$ cat src/rtl/fccc_lock_monitor_pkg.sv
// rtl/fccc_lock_monitor_pkg.sv - state encoding, default parameters and sizing helper for the lock monitor
package fccc_mon_pkg;

  typedef enum logic [1:0] {
    WAIT   = 2'd0,
    STABLE = 2'd1,
    RUN    = 2'd2,
    HOLD   = 2'd3
  } state_t;

  localparam int DEF_LOCK_SYNC_STAGES = 2;
  localparam int DEF_STABLE_CYCLES    = 1024;
  localparam int DEF_HOLD_CYCLES      = 16;
  localparam int DEF_LOSS_CNT_W       = 8;
  localparam int DEF_TIMEOUT_CYCLES   = 65536;

  // Counter width able to hold limit-1, never narrower than one bit.
  function automatic int clog2_min1(input int limit);
    return (limit <= 2) ? 1 : $clog2(limit);
  endfunction

endpackage

$ cat src/rtl/fccc_lock_monitor_if.sv
// rtl/fccc_lock_monitor_if.sv - lock input, loss-clear and status outputs of the lock monitor
interface fccc_lock_monitor_if #(
  parameter int LOSS_CNT_W = 8
);
  logic                  LOCK;
  logic                  CLR_LOSS;
  logic                  SYS_RESET;
  logic                  LOCKED;
  logic                  LOSS_PULSE;
  logic [LOSS_CNT_W-1:0] LOSS_COUNT;
  logic                  LOCK_TIMEOUT;

  modport master (
    output LOCK, CLR_LOSS,
    input  SYS_RESET, LOCKED, LOSS_PULSE, LOSS_COUNT, LOCK_TIMEOUT
  );

  modport slave (
    input  LOCK, CLR_LOSS,
    output SYS_RESET, LOCKED, LOSS_PULSE, LOSS_COUNT, LOCK_TIMEOUT
  );
endinterface

$ cat src/rtl/fccc_lock_monitor_sync.sv
// rtl/fccc_lock_monitor_sync.sv - N-stage async-reset synchroniser for a single bit
module fccc_sync #(
  parameter int STAGES = 2
) (
  input  logic clk,
  input  logic rst,
  input  logic d,
  output logic q
);

  logic [STAGES-1:0] ff;

  generate
    if (STAGES < 2) begin : g_bad_stages
      $error("fccc_sync: STAGES must be >= 2");
    end
  endgenerate

  always_ff @(posedge clk or posedge rst) begin
    if (rst) begin
      ff <= '0;
    end else begin
      ff <= {ff[STAGES-2:0], d};
    end
  end

  assign q = ff[STAGES-1];

endmodule

$ cat src/rtl/fccc_lock_monitor.sv
// rtl/fccc_lock_monitor.sv - qualifies FCCC LOCK, sequences downstream reset and logs lock losses
// Optional no-lock timeout flag built only when FCCC_LOCK_TIMEOUT_EN is defined.
module fccc_lock_monitor
  import fccc_mon_pkg::*;
#(
  parameter int LOCK_SYNC_STAGES = DEF_LOCK_SYNC_STAGES,
  parameter int STABLE_CYCLES    = DEF_STABLE_CYCLES,
  parameter int HOLD_CYCLES      = DEF_HOLD_CYCLES,
  parameter int LOSS_CNT_W       = DEF_LOSS_CNT_W,
  parameter int TIMEOUT_CYCLES   = DEF_TIMEOUT_CYCLES
) (
  input logic                GL0,
  input logic                RST,
  fccc_lock_monitor_if.slave mon
);

  localparam int CNT_W = clog2_min1((STABLE_CYCLES > HOLD_CYCLES) ? STABLE_CYCLES : HOLD_CYCLES);
  localparam logic [CNT_W-1:0] STABLE_LAST = CNT_W'(STABLE_CYCLES - 1);
  localparam logic [CNT_W-1:0] HOLD_LAST   = CNT_W'(HOLD_CYCLES - 1);

  generate
    if (LOCK_SYNC_STAGES < 2) begin : g_bad_sync
      $error("fccc_lock_monitor: LOCK_SYNC_STAGES must be >= 2");
    end
    if (STABLE_CYCLES < 2) begin : g_bad_stable
      $error("fccc_lock_monitor: STABLE_CYCLES must be >= 2");
    end
    if (HOLD_CYCLES < 1) begin : g_bad_hold
      $error("fccc_lock_monitor: HOLD_CYCLES must be >= 1");
    end
    if (LOSS_CNT_W < 1) begin : g_bad_loss_w
      $error("fccc_lock_monitor: LOSS_CNT_W must be >= 1");
    end
    if (TIMEOUT_CYCLES < 1) begin : g_bad_timeout
      $error("fccc_lock_monitor: TIMEOUT_CYCLES must be >= 1");
    end
  endgenerate

  logic                  lock_s;
  state_t                state;
  logic [CNT_W-1:0]      cnt;
  logic                  sys_reset_q;
  logic                  locked_q;
  logic                  loss_pulse_q;
  logic [LOSS_CNT_W-1:0] loss_cnt_q;
  logic                  run_entry;
  logic                  loss_event;
  logic                  run_next;

  fccc_sync #(
    .STAGES (LOCK_SYNC_STAGES)
  ) u_lock_sync (
    .clk (GL0),
    .rst (RST),
    .d   (mon.LOCK),
    .q   (lock_s)
  );

  assign run_entry  = (state == STABLE) && lock_s && (cnt == STABLE_LAST);
  assign loss_event = (state == RUN) && !lock_s;
  assign run_next   = run_entry || ((state == RUN) && lock_s);

  always_ff @(posedge GL0 or posedge RST) begin
    if (RST) begin
      state        <= WAIT;
      cnt          <= '0;
      sys_reset_q  <= 1'b1;
      locked_q     <= 1'b0;
      loss_pulse_q <= 1'b0;
      loss_cnt_q   <= '0;
    end else begin
      case (state)
        WAIT: begin
          if (lock_s) begin
            state <= STABLE;
            cnt   <= '0;
          end
        end
        STABLE: begin
          // A bounce back to WAIT is part of qualification, not a loss event.
          if (!lock_s) begin
            state <= WAIT;
          end else if (cnt == STABLE_LAST) begin
            state <= RUN;
          end else begin
            cnt <= cnt + 1'b1;
          end
        end
        RUN: begin
          if (!lock_s) begin
            state <= HOLD;
            cnt   <= '0;
          end
        end
        HOLD: begin
          if (cnt == HOLD_LAST) begin
            state <= WAIT;
          end else begin
            cnt <= cnt + 1'b1;
          end
        end
        default: begin
          state <= WAIT;
          cnt   <= '0;
        end
      endcase

      sys_reset_q  <= !run_next;
      locked_q     <= run_next;
      loss_pulse_q <= loss_event;

      // A loss on the clearing edge survives the clear.
      if (mon.CLR_LOSS) begin
        loss_cnt_q <= loss_event ? LOSS_CNT_W'(1) : '0;
      end else if (loss_event && (loss_cnt_q != {LOSS_CNT_W{1'b1}})) begin
        loss_cnt_q <= loss_cnt_q + 1'b1;
      end
    end
  end

`ifdef FCCC_LOCK_TIMEOUT_EN
  localparam int TO_W = clog2_min1(TIMEOUT_CYCLES);
  localparam logic [TO_W-1:0] TO_LAST = TO_W'(TIMEOUT_CYCLES - 1);

  logic [TO_W-1:0] to_cnt;
  logic            to_flag;

  // Runs through every non-RUN state, so lock bounces cannot hide a stuck FCCC.
  always_ff @(posedge GL0 or posedge RST) begin
    if (RST) begin
      to_cnt  <= '0;
      to_flag <= 1'b0;
    end else if (run_entry) begin
      to_cnt  <= '0;
      to_flag <= 1'b0;
    end else if (state != RUN) begin
      if (to_cnt == TO_LAST) begin
        to_flag <= 1'b1;
      end else begin
        to_cnt <= to_cnt + 1'b1;
      end
    end
  end

  assign mon.LOCK_TIMEOUT = to_flag;
`else
  assign mon.LOCK_TIMEOUT = 1'b0;
`endif

  assign mon.SYS_RESET  = sys_reset_q;
  assign mon.LOCKED     = locked_q;
  assign mon.LOSS_PULSE = loss_pulse_q;
  assign mon.LOSS_COUNT = loss_cnt_q;

endmodule

$ cat src/flat_wrapper.sv
// flat-port wrapper written by rule: the top's interface ports become plain ports
module fccc_lock_monitor_flat import fccc_mon_pkg::*;
#(
  parameter int LOCK_SYNC_STAGES = DEF_LOCK_SYNC_STAGES,
  parameter int STABLE_CYCLES    = DEF_STABLE_CYCLES,
  parameter int HOLD_CYCLES      = DEF_HOLD_CYCLES,
  parameter int LOSS_CNT_W       = DEF_LOSS_CNT_W,
  parameter int TIMEOUT_CYCLES   = DEF_TIMEOUT_CYCLES
)
  (GL0, RST, mon_LOCK, mon_CLR_LOSS, mon_SYS_RESET, mon_LOCKED, mon_LOSS_PULSE, mon_LOSS_COUNT, mon_LOCK_TIMEOUT);
  fccc_lock_monitor_if #(.LOSS_CNT_W(LOSS_CNT_W)) mon_i ();
  input logic GL0;
  input logic RST;
  input wire logic [$bits(mon_i.LOCK)-1:0] mon_LOCK;
  input wire logic [$bits(mon_i.CLR_LOSS)-1:0] mon_CLR_LOSS;
  output wire logic [$bits(mon_i.SYS_RESET)-1:0] mon_SYS_RESET;
  output wire logic [$bits(mon_i.LOCKED)-1:0] mon_LOCKED;
  output wire logic [$bits(mon_i.LOSS_PULSE)-1:0] mon_LOSS_PULSE;
  output wire logic [$bits(mon_i.LOSS_COUNT)-1:0] mon_LOSS_COUNT;
  output wire logic [$bits(mon_i.LOCK_TIMEOUT)-1:0] mon_LOCK_TIMEOUT;
  assign mon_i.LOCK = mon_LOCK;
  assign mon_i.CLR_LOSS = mon_CLR_LOSS;
  assign mon_SYS_RESET = mon_i.SYS_RESET;
  assign mon_LOCKED = mon_i.LOCKED;
  assign mon_LOSS_PULSE = mon_i.LOSS_PULSE;
  assign mon_LOSS_COUNT = mon_i.LOSS_COUNT;
  assign mon_LOCK_TIMEOUT = mon_i.LOCK_TIMEOUT;
  fccc_lock_monitor #(.LOCK_SYNC_STAGES(LOCK_SYNC_STAGES), .STABLE_CYCLES(STABLE_CYCLES), .HOLD_CYCLES(HOLD_CYCLES), .LOSS_CNT_W(LOSS_CNT_W), .TIMEOUT_CYCLES(TIMEOUT_CYCLES)) u_core (.GL0(GL0), .RST(RST), .mon(mon_i));
endmodule
$ cat config.mk
export PLATFORM = ihp-sg13g2
export DESIGN_NAME = fccc_lock_monitor_flat
export DESIGN_NICKNAME = d
export VERILOG_FILES = /design/src/rtl/fccc_lock_monitor_pkg.sv /design/src/rtl/fccc_lock_monitor_if.sv /design/src/rtl/fccc_lock_monitor_sync.sv /design/src/rtl/fccc_lock_monitor.sv /design/src/flat_wrapper.sv
export SDC_FILE = /design/constraint.sdc
export NUM_CORES = 1
export LEC_CHECK = 0
export ABC_CLOCK_PERIOD_IN_PS = 1100
export BUFFER_PORTS_ARGS = -buffer_cell sg13g2_buf_4
export CORE_MARGIN = 20
export CORE_UTILIZATION = 50
export DETAILED_ROUTE_END_ITERATION = 12
export HOLD_SLACK_MARGIN = 0.12
export PLACE_DENSITY = 0.81
export SETUP_SLACK_MARGIN = 0.15
export SLEW_MARGIN = 5
export SYNTH_ARGS = -nofsm -noshare
export SYNTH_HDL_FRONTEND = slang
export SYNTH_SLANG_ARGS = --single-unit
$ cat constraint.sdc
create_clock -name GL0 -period 1.1 [get_ports GL0]
set_input_delay 0.22 -clock GL0 [delete_from_list [all_inputs] [get_ports GL0]]
set_output_delay 0.22 -clock GL0 [all_outputs]
set_load 0.03 [all_outputs]
==> flow_metrics.py <==
metrics = {
    "synthesis": {
        "synthTopCellsByArea": "dfrbpq_1, a21oi_1, o21ai_1",
        "syn_inst": 148,
        "synth_compound_area_share_pct": 11.9,
        "ys_seq_area_share_pct": 51.8,
        "synthSimpleGateAreaFrac_pct": 28.6,
        "ys_ff_latch": 25,
        "syn_nets": 152,
        "synth_xor_area_share_pct": 1.84,
        "avgSynthCellArea_um2": 16.0,
        "ys.warnings.count": 1,
        "yosys.area.top_type": "dfrbpq_1",
        "synth_commonest_cells": "dfrbpq_1, nand2_1, a21oi_1, nor2_1, o21ai_1",
        "synth.distinct_cells": 30,
        "synthMuxAreaShare_pct": 0.767,
        "syn_area_um2": 2370,
        "synth_top_flop_cell": "dfrbpq_1",
        "yosysMostFrequentCell": "dfrbpq_1",
        "synth_top_area_share_pct": 51.8,
        "synth_comb_area_leader": "simple AND/OR/NAND/NOR gates",
    },
    "die": {
        "floorplan.initialDensity_pct": 54.0,
        "fp.dieArea_um2": 11800,
        "num_rows": 17,
        "die_h_um": 109,
        "io_pins": 16,
        "core_area_um2": 4380,
        "die_x_um": 109,
        "taps": 0,
    },
    "timing": {
        "drv_fanout": 0,
        "hold_viol_final": 0,
        "final.setup.tns_ps": -42.4,
        "worst_slew_pin_slew_ps": 217,
        "fin_crit_sh_pct": 102,
        "fmax_mhz": 889,
        "relSlewSlack_pct": 91.3,
        "drv_slew": 0,
        "period_needed_ps": 1130,
        "setup_viol": 3,
        "rsz0062_at_grt": "yes",
        "fin_skew_ps": 3.47,
        "holdWs_ps": 181,
        "fin_ws_ps": -25.1,
    },
    "detailed_routing": {
        "initialDrtViolationCount": 139,
        "drt-total-wl_mm": 4.90,
        "drc": 0,
        "via_count": 1317,
        "wl_per_cell_um": 23.3,
        "drtAntennaViolNets": 0,
        "firstDrtPassIters": 4,
        "routed_via_density": 6.27,
    },
    "critical_path": {
        "arrival_ps": 1210,
        "crit_buf_inv": 1,
        "cp_slowest_stage_delay_ps": 210,
        "end_kind": "flip-flop",
        "critPathSlowestCell": "dfrbpq_2",
        "path_cells": "and4_1, and2_2, nand3_1, buf_4, or4_1, nand3_1",
        "crit_type": "flip-flop to flip-flop",
        "crit_fanout": 6,
        "reg2reg_slack_ps": -30,
        "worstPathRequired_ps": 1190,
        "start_kind": "flip-flop",
        "cp_top_family": "simple AND/OR/NAND/NOR gates",
        "path_common_cell": "nand3_1",
    },
    "global_routing": {
        "grt_pass1_vias": 1187,
        "antenna_found_initial": 0,
        "grt_pass1_wl_mm": 7.09,
        "grt_max_degree": 9,
        "grt_remaining_overflow": 0,
        "track_usage_pct": 5.31,
    },
    "job": {
        "maxCapViolations": 0,
    },
    "power": {
        "ir_worst_vdd_v": 0.00467,
        "power.density_nw_per_um2": 577,
        "p_leak_uw": 0.103,
        "power_uw": 1750,
    },
    "clock_tree": {
        "cts_root_buffer": "buf_2",
        "clock_sinks": 25,
        "htreeDepth": 2,
        "tritoncts": "done",
        "cts_max_path_buffers": 2,
        "cts.reportedPaths.clkPinSlew_ps": 80,
        "cts_buffers": 5,
        "clock_latency_ps": 200,
    },
    "placement": {
        "dp.cells": 172,
        "placement.io_buffers": 14,
        "place_congestion": 0.497,
        "pre_cts_ws_ps": -18.7,
        "dp_hpwl_mm": 3.26,
    },
    "finish": {
        "drive_gt1_share_pct": 29.0,
        "regArea_um2": 1250,
        "multi_input_area_um2": 1090,
        "fillers": 205,
        "n_antenna_cell": 0,
        "final_cells": 210,
        "area_growth_pct": 28.4,
        "nNetsFinal": 213,
    },
    "worst_hold_path": {
        "hold_path.class": "primary input to flip-flop",
    },
    "outcome": {
        "status": "finished with violations",
        "violations": "negative setup slack",
    },
}
==> flip-flops by register name, summed over array words and instances, names as in the netlist <==
signal and cells:
u_core.cnt 10, u_core.mon.LOCKED 1, u_core.mon.LOSS_COUNT 8, u_core.mon.LOSS_PULSE 1, u_core.mon.SYS_RESET 1, u_core.state 2
u_core.u_lock_sync.ff 2
==> repair_timing <==
item                                    in CTS  in global routing
gates resized for setup                     17                 15
hold buffers                                 1                  0
endpoints found under the setup margin      22                 23
pin swaps                                   18                 16
hold endpoints to repair                     1                  0
setup buffers                               18                 11
==> cells in the final DEF, fill, tap and decap left out, types with 10 or more instances in the layout <==
cell type,n
buf_2,14
inv_1,14
nand2_1,12
dfrbpq_1,10
o21ai_1,12
buf_4,15
buf_1,34
dfrbpq_2,15
nor2_1,10
nand3_1,10
==> per-layer routing <==
metal	GRT usage, %	share of wire, %	wire [um]
Metal2	14.7	57	2810
Metal3	7.53	38	1840
Metal5	0	0.061	3
Metal4	0	5.0	245
==> where the power goes <==
part           switching [uW]  total, uW  internal, uW
registers                18.5       1300          1280
clock network             190        290          99.7
logic                     105        167          62.3
==> cells by family (layout without fill, tap and decap cells) <==
group	count (synthesis)	count (layout)
AND/OR/NAND/NOR	73	73
AO/OA/AOI/OAI	29	29
flip-flops	25	25
buffers and inverters	16	78
XOR/XNOR	3	3
other	1	1
multiplexers	1	1
==> path summary, 6_finish.rpt <==
| check | endpoint | startpoint | cells past startpoint |
|---|---|---|---|
| hold / removal | u_core.mon.LOSS_COUNT[2] | mon_CLR_LOSS | 2 |
| hold reg to reg | u_core.u_lock_sync.ff[1] | u_core.u_lock_sync.ff[0] | 0 |
| min in group asynchronous | u_core.cnt[8] | RST | 2 |
| setup reg to reg | u_core.cnt[8] | u_core.cnt[2] | 6 |
| max in group asynchronous | u_core.mon.SYS_RESET | RST | 3 |
| setup / recovery | u_core.cnt[8] | u_core.cnt[2] | 6 |
==> through the flow <==
step | area, um2 | utilization, %
after floorplan | 2400 | -
after global placement | 2640 | 60.4
after detailed placement | 2640 | 60.4
after CTS | 2910 | 66.4
after global routing | 3040 | 69.3
final | 3040 | 69.3
==> cell type report <==
cell class              instances  share of cell area, %
flip-flops and latches         25                   41.2
clock inverters                 3                  0.538
repair buffers                 59                   18.5
inverters                      11                   1.97
clock buffers                   5                   1.49
tie cells                       1                  0.239
multi-input cells             106                   36.0
No activity file was read; power rests on OpenSTA's default activity.
